File: src/rtl/cordic_iter_ctrl_pkg.sv
// Shared types and constants for the iterative CORDIC sequencer: state encoding,
// mode encoding, default sizing and the per-iteration direction decode.
package cordic_iter_ctrl_pkg;

  typedef enum logic [1:0] {
    ST_IDLE = 2'd0,
    ST_LOAD = 2'd1,
    ST_ITER = 2'd2,
    ST_DONE = 2'd3
  } state_t;

  localparam logic MODE_ROT = 1'b0;
  localparam logic MODE_VEC = 1'b1;

  localparam int N_ITER_DEF = 16;
  localparam int SHW_DEF    = 5;

  typedef struct packed {
    logic sub_x;
    logic sub_y;
    logic sub_z;
  } dir_t;

  // d=+1 means x and z subtract while y adds; d=-1 is the mirror image.
  function automatic dir_t decode_dir(input logic mode, input logic z_sign, input logic y_sign);
    logic d_pos;
    d_pos = (mode == MODE_ROT) ? ~z_sign : y_sign;
    return '{sub_x: d_pos, sub_y: ~d_pos, sub_z: d_pos};
  endfunction

endpackage

File: src/rtl/cordic_iter_ctrl_counter.sv
// Iteration index counter: synchronous clear, count enable, terminal-count flag
// at N_ITER-1. Wraps to zero after the terminal value so it never exceeds it.
module cordic_iter_counter
  import cordic_iter_ctrl_pkg::*;
#(
  parameter int N_ITER = N_ITER_DEF,
  parameter int SHW    = SHW_DEF
) (
  input  logic           c,
  input  logic           clr_n,
  input  logic           clear,
  input  logic           en,
  output logic [SHW-1:0] count,
  output logic           tc
);

  localparam logic [SHW-1:0] LAST = SHW'(N_ITER - 1);

  assign tc = (count == LAST);

  // NOTE: sequential state is always written with <= so every flop samples
  // the pre-edge values of its neighbours, independent of block ordering.
  always_ff @(posedge c or negedge clr_n) begin
    if (!clr_n) begin
      count <= '0;
    end else if (clear) begin
      count <= '0;
    end else if (en) begin
      count <= tc ? '0 : count + 1'b1;
    end
  end

endmodule

File: src/rtl/cordic_iter_ctrl.sv
// Sequencer for the iterative CORDIC core: one micro-rotation per clock on the
// x/y/z registered adders, with a START/BUSY/DONE handshake to the host.
module cordic_iter_ctrl
  import cordic_iter_ctrl_pkg::*;
#(
  parameter int N_ITER = N_ITER_DEF,
  parameter int SHW    = SHW_DEF
) (
  input  logic           c,
  input  logic           clr_n,
  input  logic           start,
  input  logic           mode,
  input  logic           z_sign,
  input  logic           y_sign,
  output logic           busy,
  output logic           done,
  output logic           load,
  output logic           ce,
  output logic           sub_x,
  output logic           sub_y,
  output logic           sub_z,
  output logic [SHW-1:0] shift,
  output logic [SHW-1:0] atan_addr
);

  if (N_ITER < 1 || N_ITER > 32 || (1 << SHW) < N_ITER) begin : g_bad_param
    $error("cordic_iter_ctrl: N_ITER must be 1..32 and fit in SHW bits");
  end

  state_t         state, state_nxt;
  logic           mode_q;
  logic [SHW-1:0] count;
  logic           tc;
  logic           accept;
  dir_t           dir;

  // START is only honoured between operations; anything during LOAD/ITER is dropped.
  assign accept = start && (state == ST_IDLE || state == ST_DONE);

  cordic_iter_counter #(
    .N_ITER (N_ITER),
    .SHW    (SHW)
  ) u_counter (
    .c     (c),
    .clr_n (clr_n),
    .clear (state == ST_LOAD),
    .en    (state == ST_ITER),
    .count (count),
    .tc    (tc)
  );

  always_ff @(posedge c or negedge clr_n) begin
    if (!clr_n) begin
      state  <= ST_IDLE;
      mode_q <= MODE_ROT;
    end else begin
      state <= state_nxt;
      if (accept) begin
        mode_q <= mode;
      end
    end
  end

  // Signs come from the adder registers, i.e. the previous iteration's result.
  assign dir = decode_dir(mode_q, z_sign, y_sign);

  // NOTE: every output of this block gets a default before the case so no
  // path leaves a signal unassigned, which would infer a latch.
  always_comb begin
    state_nxt = state;
    busy      = 1'b0;
    done      = 1'b0;
    load      = 1'b0;
    ce        = 1'b0;
    sub_x     = 1'b0;
    sub_y     = 1'b0;
    sub_z     = 1'b0;
    shift     = '0;
    atan_addr = '0;
    case (state)
      ST_IDLE: begin
        if (accept) state_nxt = ST_LOAD;
      end
      ST_LOAD: begin
        load      = 1'b1;
        ce        = 1'b1;
        busy      = 1'b1;
        state_nxt = ST_ITER;
      end
      ST_ITER: begin
        ce        = 1'b1;
        busy      = 1'b1;
        shift     = count;
        atan_addr = count;
        sub_x     = dir.sub_x;
        sub_y     = dir.sub_y;
        sub_z     = dir.sub_z;
        if (tc) state_nxt = ST_DONE;
      end
      ST_DONE: begin
        done      = 1'b1;
        state_nxt = accept ? ST_LOAD : ST_IDLE;
      end
      default: state_nxt = ST_IDLE;
    endcase
  end

endmodule

File: config.mk
export PLATFORM = ihp-sg13g2
export DESIGN_NAME = cordic_iter_ctrl
export DESIGN_NICKNAME = d
export VERILOG_FILES = /design/src/rtl/cordic_iter_ctrl_pkg.sv /design/src/rtl/cordic_iter_ctrl_counter.sv /design/src/rtl/cordic_iter_ctrl.sv
export SDC_FILE = /design/constraint.sdc
export NUM_CORES = 1
export LEC_CHECK = 0
export BUFFER_PORTS_ARGS = -buffer_cell sg13g2_buf_2
export CORE_AREA = 18 18 81 84
export CTS_CLUSTER_DIAMETER = 80
export DETAILED_ROUTE_END_ITERATION = 10
export DIE_AREA = 0 0 99 102
export GPL_ROUTABILITY_DRIVEN = 0
export HOLD_SLACK_MARGIN = 0.12
export PLACE_DENSITY = 0.5
export SLEW_MARGIN = 20
export SYNTH_ARGS = -nofsm -noshare
export SYNTH_HDL_FRONTEND = slang
export SYNTH_SLANG_ARGS = --single-unit
File: constraint.sdc
create_clock -name c -period 2.35 [get_ports c]
set_input_delay 0.5875 -clock c [delete_from_list [all_inputs] [get_ports c]]
set_output_delay 0.5875 -clock c [all_outputs]
set_load 0.01 [all_outputs]
-- Word-level counts from Yosys, hierarchy flattened
Cells that the tools add are included.
- add/subtract/negate cells: 1
- eq/ne operators: 6
- muxes and demuxes: 14
- bitwise gates (word level): 2
- reductions and logical operators: 6
- operators by type and width (operator ; number):
    $mux 5 ; 4
    $pmux 2 s4 ; 1
    $mux 1 ; 7
    $add 5x1->5 const B ; 1
    $eq 5x4->1 const B ; 1
    $eq 2x2->1 const B ; 2
    $mux 2 ; 2
    $ne 2x2->1 const B ; 2
    $eq 2x1->1 const B ; 1
    $logic_not 2->1 ; 1
    $not 1->1 ; 2
    $reduce_and 2->1 ; 1
    $reduce_bool 2->1 ; 1
    $reduce_or 2->1 ; 1
    $logic_and 1x1->1 ; 1
    $logic_or 1x1->1 ; 1
- register bits after elaboration: 8
- input port bits: 6
- output and inout port bits: 17
- word-level logic and storage cells: 32

-- Logic depth before layout (Yosys ltp)
Gate-level depths: netlist (run 1).
- word-level depth: 5
- mapped depth: 4
- depth with buffers taken out: 3

-- Cells and area by module
Synthesis (run 1) repeated with hierarchy kept, for this count alone.
- cells, all modules: 53
- area total of the unflattened synthesis: 821.9 µm²
- by module, submodules not included (module ; times used ; cells an instance ; area an instance (µm²) ; seq. area each (µm²)):
    cordic_iter_ctrl ; 1 ; 31 ; 417.3 ; 147.0
    cordic_iter_counter ; 1 ; 22 ; 404.6 ; 244.9

-- Worst setup path before layout (run 1)
No wires, ideal clock.
- kind: input to output
- start point: input port z_sign
- end point: output port sub_z
- arrival: 0.911 ns
- required time: 1.762 ns
- path slack: 0.852 ns
- cell stages on the path: 3
- buffers on the path: 1
- cell sequence: o21ai_1 -> and2_1 -> buf_1
- longest elaborated chain between the ends: 3
- RTL lines (element ; RTL line ; source):
    start: declaration ; cordic_iter_ctrl.sv:13 ; input logic z_sign,
    $not 1->1 ; cordic_iter_ctrl_pkg.sv:27 ; d_pos = (mode == MODE_ROT) ? ~z_sign : y_sign;
    $mux 1 ; cordic_iter_ctrl_pkg.sv:27 ;
    $mux 1 ; - ;
    end: declaration ; cordic_iter_ctrl.sv:21 ; output logic sub_z,
Every way passes these cells.

-- Worst setup path after layout (run 1)
- start point: input port z_sign
- end point: output port sub_x
- longest elaborated chain between the ends: 3
- RTL lines (element ; RTL line ; source):
    $not 1->1 ; cordic_iter_ctrl_pkg.sv:27 ;
    $mux 1 ; cordic_iter_ctrl_pkg.sv:27 ;
    $mux 1 ; cordic_iter_ctrl.sv:80 ; case (state)
    end: declaration ; cordic_iter_ctrl.sv:19 ; output logic sub_x,
Every way passes these cells.

==> results.py, run 1 <==
metrics = {
    "worst_setup_path": {
        "cell_by_cell_trace_of_the_critical_path": "buf_2 -> o21ai_1 -> and2_1 -> buf_2",
        "critPathCaptureType": "primary output",
        "timing.critical_path.from_type": "input port",
        "timing.critical_path.mode_cell": "sg13g2_buf_2",
        "critical-path-top-delay-family": "buffers and inverters",
        "critical_path_peak_fanout": 2,
        "critPathBufInv": 2,
        "critPathRequiredTime_ns": 1.76,
        "cpPeakStageDelay_ns": 0.13,
        "worstPathArrival_ns": 0.98,
        "critical-path-slowest-cell": "sg13g2_and2_1",
        "timing.setup.critical_path_class": "in2out",
    },
    "timing": {
        "final_period_minus_worst_setup_slack_ns": 1.57,
        "timing.max_slew.rel_slack_pct": 91.4,
        "setup_viol_count_final": 0,
        "period_share_pct": 66.7,
        "max_freq_mhz": 638,
        "number_of_max_fanout_violations_in_the_final_report": 0,
        "clock_skew_ns": 0.00774,
        "finalHoldViolations": 0,
        "worst_pin_slew_ns": 0.215,
        "fin_ws_ns": 0.782,
        "grt_setup_unrepaired": "false",
        "drv_slew": 0,
        "totalNegativeSetupSlack_ns": 0,
    },
    "global_route": {
        "via_count_of_the_first_global_routing_pass": 433,
        "global_route_wire_length_before_repair_mm": 2.83,
        "grt_util_all_layers_pct": 2.70,
        "grt_max_degree": 9,
        "number_of_antenna_violations_at_the_first_check_in_global_routing": 0,
        "gr-total-overflow": 0,
    },
    "power": {
        "power.density_cell_area_mw_per_mm2": 630,
        "static_power_due_to_leakage_uw": 0.188,
        "ir_worst_vdd_mv": 1.59,
    },
    "finish": {
        "multi_input_area_um2": 399,
        "layout.filler_cells": 293,
        "area_growth_syn_to_layout_pct": 17.6,
        "antennaDiodeCount": 0,
        "register_area_um2": 392,
        "post_route_cells_drive_above_1_share_pct": 33.8,
        "finish.net_count": 88,
    },
    "clock_network": {
        "ctsResizeCount": 0,
        "cts_hold_buf": 0,
        "clock_latency_ns": 0.16,
        "htree_num_levels": 1,
        "post_cts_setup_repair_bufs": 0,
        "cts_buffer_depth": 2,
        "numCtsBuffers": 3,
        "tritoncts_clock_tree": "built",
        "clkTransAtPathRegs_ns": 0.05,
        "clock_sinks": 8,
        "cts_root_cell": "sg13g2_buf_2",
    },
    "yosys": {
        "synth-seq-cells": 8,
        "synth-seq-area-share_pct": 43.7,
        "number_of_library_cell_types_mapped_by_synthesis": 20,
        "synth.yosys.warnings": 1,
        "synth_area_per_cell_um2": 14.5,
        "synth_area_um2": 896,
        "mappedNetlistNets": 68,
        "netlist_instances": 62,
    },
    "route": {
        "final_antenna_net_count": 0,
        "detailroute.via_count": 436,
        "detail_route.drc_violations": 0,
        "routed_wl_mm": 1.86,
        "vias_per_cell": 5.45,
        "first_iter_violations": 39,
        "wl_per_cell_um": 23.3,
        "first_pass_iters": 4,
    },
    "floorplanning": {
        "dieArea_mm2": 0.0101,
        "total_number_of_placement_rows": 17,
        "die_h_um": 102,
        "die_width_um": 99,
        "initial_cell_density_of_the_core_pct": 22.4,
        "tap_cell_instance_count": 0,
        "floorplan.io_pins": 23,
        "core_area_mm2": 0.00401,
    },
    "place": {
        "worst_slack_placed_ns": 0.769,
        "port_buffers": 22,
        "dp_hpwl_mm": 1.45,
    },
    "run_status": {
        "run_status": "finished, final reports clean",
    },
    "run": {
        "maxCapViolations": 0,
    },
    "worst_hold_path": {
        "hold_crit_path_type": "reg2reg",
    },
}
-- cell usage after synthesis --
cell / count / area (um^2)
sg13g2_buf_2: 1 / 9.07
sg13g2_inv_1: 4 / 21.8
sg13g2_o21ai_1: 6 / 54.4
sg13g2_and2_1: 7 / 63.5
sg13g2_nor2_1: 3 / 21.8
sg13g2_xnor2_1: 1 / 14.5
sg13g2_buf_1: 7 / 50.8
sg13g2_nand2b_1: 4 / 36.3
sg13g2_nor2b_1: 3 / 27.2
sg13g2_nand2_1: 6 / 43.5
sg13g2_nor2b_2: 1 / 12.7
sg13g2_buf_8: 1 / 23.6
sg13g2_nand3_1: 2 / 18.1
sg13g2_mux2_1: 2 / 36.3
sg13g2_a21o_1: 1 / 12.7
sg13g2_nand4_1: 2 / 21.8
sg13g2_nand2_2: 1 / 10.9
sg13g2_and3_1: 1 / 12.7
sg13g2_dfrbpq_1: 8 / 392
sg13g2_nand3b_1: 1 / 12.7
-- placed cells by master (no fill, tap or decap) --
cell type        instances
sg13g2_inv_1             4
sg13g2_and2_1            7
sg13g2_nand2_2           1
sg13g2_nand2_1           6
sg13g2_o21ai_1           6
sg13g2_buf_2            25
sg13g2_nand2b_1          4
sg13g2_dfrbpq_1          8
sg13g2_nand3_1           2
sg13g2_nor2b_1           3
sg13g2_nor2b_2           1
sg13g2_a21o_1            1
sg13g2_buf_1             2
sg13g2_nor2_1            3
sg13g2_and3_1            1
sg13g2_nand4_1           2
sg13g2_nand3b_1          1
sg13g2_mux2_1            2
sg13g2_xnor2_1           1
-- logic make-up after synthesis --
logic type             count (synthesis)  synth area share, %
AND/OR/NAND/NOR                       31                 31.4
buffers and inverters                 13                 11.7
flip-flops                             8                 43.7
AO/OA/AOI/OAI                          7                 7.49
multiplexers                           2                 4.05
XOR/XNOR                               1                 1.62
-- where the power goes --
group | total [uW] | switching, uW | internal (uW)
combinational | 292 | 145 | 147
sequential | 317 | 49.5 | 268
clock | 55.7 | 30.3 | 25.3
total | 665 | 225 | 440
-- stage by stage --
| step | hold WS (ns) | instance area (um^2) | cells | util (%) | power [uW] |
|---|---|---|---|---|---|
| after floorplan | 0.266 | 896 | 62 | - | 525 |
| after global placement | 0.280 | 1030 | 77 | 25.6 | 612 |
| after detailed placement | 0.291 | 1030 | 77 | 25.6 | 617 |
| after CTS | 0.301 | 1050 | 80 | 26.3 | 675 |
| after global routing | 0.313 | 1050 | 80 | 26.3 | 713 |
| final | 0.297 | 1050 | 80 | 26.3 | 665 |
-- layout make-up --
type                            count  share of cell area (%)
Inverter                            4                    2.07
Multi-Input combinational cell     41                    37.9
Timing Repair Buffer               24                    20.3
Sequential cell                     8                    37.2
Clock buffer                        3                    2.58
-- layer usage --
layer / global-route usage (%) / wire length, um / up-vias
Metal4: 0 / 6 / 0
Metal5: 0 / 0 / -
Metal3: 4.38 / 829 / 2
Metal1: - / - / 237
Metal2: 6.63 / 1030 / 197
-- flip-flops by register name, summed over array words and instances (netlist names) --
| signal | cells |
|---|---|
| u_counter.count | 5 |
| state | 2 |
| mode_q | 1 |
-- path summary, 6_finish.rpt --
check / endpoint / depth (start not counted) / slack (ns) / from
min: state[0]$_DFFE_PN0P_ / 1 / 0.30 / u_counter.count[4]$_DFFE_PN0P_
max: sub_x / 4 / 0.78 / z_sign
min reg2reg: state[0]$_DFFE_PN0P_ / 1 / 0.30 / u_counter.count[4]$_DFFE_PN0P_
max in group asynchronous: u_counter.count[1]$_DFFE_PN0P_ / 1 / 1.63 / clr_n
min in group asynchronous: u_counter.count[4]$_DFFE_PN0P_ / 1 / 0.70 / clr_n
max reg2reg: state[0]$_DFFE_PN0P_ / 4 / 1.45 / state[1]$_DFFE_PN0P_
(Power assumes the default switching activity.)
==> run 2: changes to the inputs <==
--- a/config.mk
+++ b/config.mk
@@ -12,7 +12,7 @@
 export DIE_AREA = 0 0 99 102
 export GPL_ROUTABILITY_DRIVEN = 0
 export HOLD_SLACK_MARGIN = 0.12
-export PLACE_DENSITY = 0.5
+export PLACE_DENSITY = 0.52
 export SLEW_MARGIN = 20
 export SYNTH_ARGS = -nofsm -noshare
 export SYNTH_HDL_FRONTEND = slang
==> constraint.sdc (replaced) <==
create_clock -name c -period 1.4 [get_ports c]
set_input_delay 0.35 -clock c [delete_from_list [all_inputs] [get_ports c]]
set_output_delay 0.35 -clock c [all_outputs]
set_load 0.01 [all_outputs]
==> results.py, run 2 (synthesis results as in run 1) <==
metrics = {
    "run_status": {
        "run_status": "finished, final reports clean",
    },
    "finish": {
        "mostFrequentLayoutCell": "sg13g2_buf_2",
        "layout.filler_cells": 283,
        "largestRegisters": "u_counter.count x5, state x2, mode_q x1",
        "finish.net_count": 88,
        "post_route_cells_drive_above_1_share_pct": 33.8,
        "most_used_cells_in_the_layout_excluding_fill_and_tap_cells": "sg13g2_buf_2 (25), sg13g2_dfrbpq_1 (8), sg13g2_and2_1 (7), sg13g2_nand2_1 (6), sg13g2_o21ai_1 (6)",
        "antennaDiodeCount": 0,
        "largest_reg_flops": 5,
        "registers.top_by_ff_count": "u_counter.count",
        "area_growth_syn_to_layout_pct": 17.6,
    },
    "global_route": {
        "number_of_antenna_violations_at_the_first_check_in_global_routing": 0,
        "via_count_of_the_first_global_routing_pass": 447,
        "global_route_wire_length_before_repair_mm": 2.66,
        "gr-total-overflow": 0,
        "grt_max_degree": 9,
        "grt_util_all_layers_pct": 2.48,
    },
    "route": {
        "vias_per_cell": 5.25,
        "detail_route.drc_violations": 0,
        "first_iter_violations": 19,
        "routed_wl_mm": 1.73,
        "final_antenna_net_count": 0,
        "wl_per_cell_um": 21.6,
        "detailroute.via_count": 420,
        "first_pass_iters": 2,
    },
    "worst_hold_path": {
        "holdPathStages": 1,
        "hold_crit_path_type": "reg2reg",
        "min_delay_worst_endpoint": "state[0]$_DFFE_PN0P_",
        "beginning_of_the_worst_hold_path": "u_counter.count[4]$_DFFE_PN0P_",
    },
    "power": {
        "design_power_total_uw": 1100,
        "power.density_cell_area_mw_per_mm2": 1040,
        "static_power_due_to_leakage_uw": 0.188,
        "ir_worst_vdd_mv": 3.59,
    },
    "timing": {
        "drv_slew": 0,
        "totalNegativeSetupSlack_ns": 0,
        "final_period_minus_worst_setup_slack_ns": 1.20,
        "worst_pin_slew_ns": 0.180,
        "setup_viol_count_final": 0,
        "clock_skew_ns": 0.00334,
        "timing.max_slew.rel_slack_pct": 92.8,
        "max_freq_mhz": 836,
        "grt_setup_unrepaired": "false",
        "finalHoldViolations": 0,
        "number_of_max_fanout_violations_in_the_final_report": 0,
        "period_share_pct": 85.4,
    },
    "worst_setup_path": {
        "critical_path_peak_fanout": 7,
        "regToRegStartpoint": "state[1]$_DFFE_PN0P_",
        "critical-path-slowest-cell": "sg13g2_dfrbpq_1",
        "timing.critical_path.from_type": "flop",
        "cpPeakStageDelay_ns": 0.24,
        "r2r-end": "u_counter.count[4]$_DFFE_PN0P_",
        "critPathCaptureType": "primary output",
        "cell_by_cell_trace_of_the_critical_path": "buf_1 -> nor2b_2 -> and2_1 -> buf_2",
        "critPathRequiredTime_ns": 1.05,
        "timing.setup.critical_path_class": "reg2out",
        "reg2reg_depth": 4,
        "reg2reg_setup_slack_ns": 0.50,
        "worstPathArrival_ns": 0.85,
    },
    "clock_network": {
        "clkTransAtPathRegs_ns": 0.05,
        "numCtsBuffers": 3,
        "cts_hold_buf": 0,
        "post_cts_setup_repair_bufs": 0,
        "cts_root_cell": "sg13g2_buf_2",
        "clock_latency_ns": 0.15,
        "cts_buffer_depth": 2,
        "htree_num_levels": 1,
        "ctsResizeCount": 0,
        "tritoncts_clock_tree": "built",
        "clock_sinks": 8,
    },
    "floorplanning": {
        "tap_cell_instance_count": 0,
        "dieArea_mm2": 0.0101,
        "die_h_um": 102,
        "total_number_of_placement_rows": 17,
        "floorplan.io_pins": 23,
        "die_width_um": 99,
        "core_area_mm2": 0.00401,
        "initial_cell_density_of_the_core_pct": 22.4,
    },
    "place": {
        "port_buffers": 22,
        "dp_hpwl_mm": 1.42,
    },
    "run": {
        "maxCapViolations": 0,
    },
}
## run 2: cell counts in the layout (fill, tap and decap cells not counted)
Identical to the previous run, type by type.
## run 2: through the flow
| stage | hold WS [ns] | instances | setup slack [ns] | cell area (um^2) | utilization (%) |
|---|---|---|---|---|---|
| after floorplan | 0.266 | 62 | 0.377 | 896 | - |
| after global placement | 0.280 | 77 | 0.295 | 1030 | 25.6 |
| after detailed placement | 0.280 | 77 | 0.292 | 1030 | 25.6 |
| after CTS | 0.296 | 80 | 0.189 | 1050 | 26.3 |
| after global routing | 0.312 | 80 | 0.115 | 1050 | 26.3 |
| final | 0.293 | 80 | 0.204 | 1050 | 26.3 |
## run 2: worst max path at each step
stage                         to            startpoint  slack [ns]  cells past startpoint
global route        atan_addr[2]  state[0]$_DFFE_PN0P_        0.11                      4
detailed placement         sub_z                z_sign        0.29                      4
floorplan                  sub_z                z_sign        0.38                      3
CTS                     shift[2]  state[0]$_DFFE_PN0P_        0.19                      4
finish              atan_addr[2]  state[0]$_DFFE_PN0P_        0.20                      4
global placement           sub_x                z_sign        0.30                      4
## run 2: metal layers
metal	up-vias	GRT usage (%)	wire length, um
Metal5	-	0	0
Metal3	0	4.27	779
Metal4	0	0	0
Metal2	184	5.78	949
Metal1	236	-	-
## run 2: area by class of cell
class	instances	area [um^2]	area share, %
Clock buffer	3	27.2	2.58
Inverter	4	21.8	2.07
Multi-Input combinational cell	41	399	37.9
Sequential cell	8	392	37.2
Timing Repair Buffer	24	214	20.3
## run 2: power breakdown
group / switching, uW / internal [uW] / total, uW
Combinational: 232 / 246 / 478
Sequential: 81.9 / 450 / 532
Clock: 47.9 / 42.3 / 90.4
## run 2: critical path, delay by kind of cell, from the launching register on
family                 cells  cell delay, ns
flip-flops                 1            0.24
buffers and inverters      2            0.24
AND/OR/NAND/NOR            2            0.22
==> run 3: changes to the inputs <==
--- a/config.mk
+++ b/config.mk
@@ -12,8 +12,9 @@
 export DIE_AREA = 0 0 99 102
 export GPL_ROUTABILITY_DRIVEN = 0
 export HOLD_SLACK_MARGIN = 0.12
-export PLACE_DENSITY = 0.52
+export PLACE_DENSITY = 0.5
 export SLEW_MARGIN = 20
 export SYNTH_ARGS = -nofsm -noshare
 export SYNTH_HDL_FRONTEND = slang
 export SYNTH_SLANG_ARGS = --single-unit
+export TNS_END_PERCENT = 1
==> constraint.sdc (replaced) <==
create_clock -name c -period 1.45 [get_ports c]
set_input_delay 0.3625 -clock c [delete_from_list [all_inputs] [get_ports c]]
set_output_delay 0.3625 -clock c [all_outputs]
set_load 0.01 [all_outputs]
==> results.py, run 3 (synthesis results as in run 1) <==
metrics = {
    "run_status": {
        "run_status": "finished, final reports clean",
    },
    "timing": {
        "worst_pin_slew_ns": 0.191,
        "max_freq_mhz": 859,
        "period_share_pct": 80.3,
        "final_period_minus_worst_setup_slack_ns": 1.16,
        "number_of_max_fanout_violations_in_the_final_report": 0,
        "finalHoldViolations": 0,
        "timing.max_slew.rel_slack_pct": 92.4,
        "totalNegativeSetupSlack_ns": 0,
        "clock_skew_ns": 0.00208,
        "drv_slew": 0,
        "setup_viol_count_final": 0,
        "grt_setup_unrepaired": "false",
    },
    "global_route": {
        "number_of_antenna_violations_at_the_first_check_in_global_routing": 0,
        "global_route_wire_length_before_repair_mm": 2.89,
        "grt_max_degree": 9,
        "gr-total-overflow": 0,
        "grt_util_all_layers_pct": 2.72,
        "via_count_of_the_first_global_routing_pass": 455,
    },
    "worst_setup_path": {
        "critPathBufInv": 3,
        "timing.setup.critical_path_class": "reg2out",
        "cpPeakStageDelay_ns": 0.26,
        "critPathCaptureType": "primary output",
        "worst_setup_path_startpoint": "state[1]$_DFFE_PN0P_",
        "critPathRequiredTime_ns": 1.09,
        "timing.critical_path.from_type": "flop",
        "critical_path_peak_fanout": 7,
        "worstPathArrival_ns": 0.80,
        "regToRegStartpoint": "state[1]$_DFFE_PN0P_",
        "critical-path-slowest-cell": "sg13g2_dfrbpq_1",
        "cell_by_cell_trace_of_the_critical_path": "buf_1 -> nand2b_1 -> inv_1 -> buf_2",
        "critical-path-top-delay-family": "buffers and inverters",
    },
    "power": {
        "ir_worst_vdd_mv": 4.71,
        "static_power_due_to_leakage_uw": 0.188,
        "design_power_total_uw": 1070,
        "power.density_cell_area_mw_per_mm2": 1020,
    },
    "worst_hold_path": {
        "beginning_of_the_worst_hold_path": "u_counter.count[4]$_DFFE_PN0P_",
        "hold_crit_path_type": "reg2reg",
    },
    "finish": {
        "antennaDiodeCount": 0,
        "largestRegisters": "u_counter.count x5, state x2, mode_q x1",
        "largest_reg_flops": 5,
        "finish.net_count": 88,
        "layout.filler_cells": 292,
        "mostFrequentLayoutCell": "sg13g2_buf_2",
        "most_used_cells_in_the_layout_excluding_fill_and_tap_cells": "sg13g2_buf_2 (26), sg13g2_dfrbpq_1 (8), sg13g2_and2_1 (7), sg13g2_nand2_1 (6), sg13g2_o21ai_1 (6)",
        "registers.top_by_ff_count": "u_counter.count",
        "post_route_cells_drive_above_1_share_pct": 35.0,
        "area_growth_syn_to_layout_pct": 17.8,
    },
    "route": {
        "detail_route.drc_violations": 0,
        "detailroute.via_count": 404,
        "routed_wl_mm": 1.78,
        "first_iter_violations": 17,
        "final_antenna_net_count": 0,
        "wl_metal2_um": 987,
        "first_pass_iters": 2,
        "wl_per_cell_um": 22.3,
        "routed-wl-metal4_um": 7,
        "metal3RoutedLength_um": 789,
        "vias_per_cell": 5.05,
    },
    "floorplanning": {
        "total_number_of_placement_rows": 17,
        "tap_cell_instance_count": 0,
        "initial_cell_density_of_the_core_pct": 22.4,
        "die_h_um": 102,
        "die_width_um": 99,
        "floorplan.io_pins": 23,
        "core_area_mm2": 0.00401,
        "dieArea_mm2": 0.0101,
    },
    "clock_network": {
        "cts_hold_buf": 0,
        "clock_sinks": 8,
        "clock_latency_ns": 0.15,
        "tritoncts_clock_tree": "built",
        "clkTransAtPathRegs_ns": 0.05,
        "ctsResizeCount": 0,
        "post_cts_setup_repair_bufs": 0,
        "cts_root_cell": "sg13g2_buf_2",
        "htree_num_levels": 1,
        "cts_buffer_depth": 2,
        "numCtsBuffers": 3,
    },
    "place": {
        "dp_hpwl_mm": 1.47,
        "port_buffers": 22,
    },
    "run": {
        "maxCapViolations": 0,
    },
}
==> run 3: report_power, final <==
group | internal (uW) | switching, uW
combinational | 240 | 227
clock | 40.9 | 45.7
sequential | 434 | 84.6
total | 715 | 358
==> run 3: layer usage <==
| layer | GRT usage (%) | vias to the layer above | share of wire (%) |
|---|---|---|---|
| Metal1 | - | 235 | - |
| Metal2 | 6.30 | 165 | 55 |
| Metal3 | 4.72 | 4 | 44 |
| Metal4 | 0 | 0 | 0.39 |
| Metal5 | 0 | - | 0 |
==> run 3: metrics by stage <==
| step | utilization (%) | setup slack (ns) | area, um^2 | hold WS (ns) | instances |
|---|---|---|---|---|---|
| floorplan | - | 0.402 | 896 | 0.266 | 62 |
| global placement | 25.7 | 0.331 | 1030 | 0.281 | 77 |
| detailed placement | 25.7 | 0.311 | 1030 | 0.287 | 77 |
| CTS | 26.3 | 0.279 | 1060 | 0.290 | 80 |
| global route | 26.3 | 0.186 | 1060 | 0.305 | 80 |
| finish | 26.3 | 0.286 | 1060 | 0.290 | 80 |
==> run 3: worst register-to-register path, delay by kind of cell (launching register included) <==
kind	cells	stage delay, ns
flip-flops	1	0.26
AND/OR/NAND/NOR	3	0.39
buffers and inverters	1	0.17
==> run 3: final cells by class <==
cell class | instances | area [um^2] | area share, %
inverter | 4 | 21.8 | 2.06
multi-input combinational | 41 | 399 | 37.8
sequential | 8 | 392 | 37.1
clock buffer | 3 | 27.2 | 2.58
timing repair buffer | 24 | 216 | 20.4
==> run 3: path summary, 6_finish.rpt <==
check / endpoint / slack [ns] / cells after the start
worst max-delay path: load / 0.29 / 4
worst min-delay path: state[0]$_DFFE_PN0P_ / 0.29 / 1
worst max register to register: u_counter.count[4]$_DFFE_PN0P_ / 0.52 / 4
worst min register to register: state[0]$_DFFE_PN0P_ / 0.29 / 1
max in group asynchronous: state[1]$_DFFE_PN0P_ / 0.96 / 1
min in group asynchronous: u_counter.count[0]$_DFFE_PN0P_ / 0.47 / 1
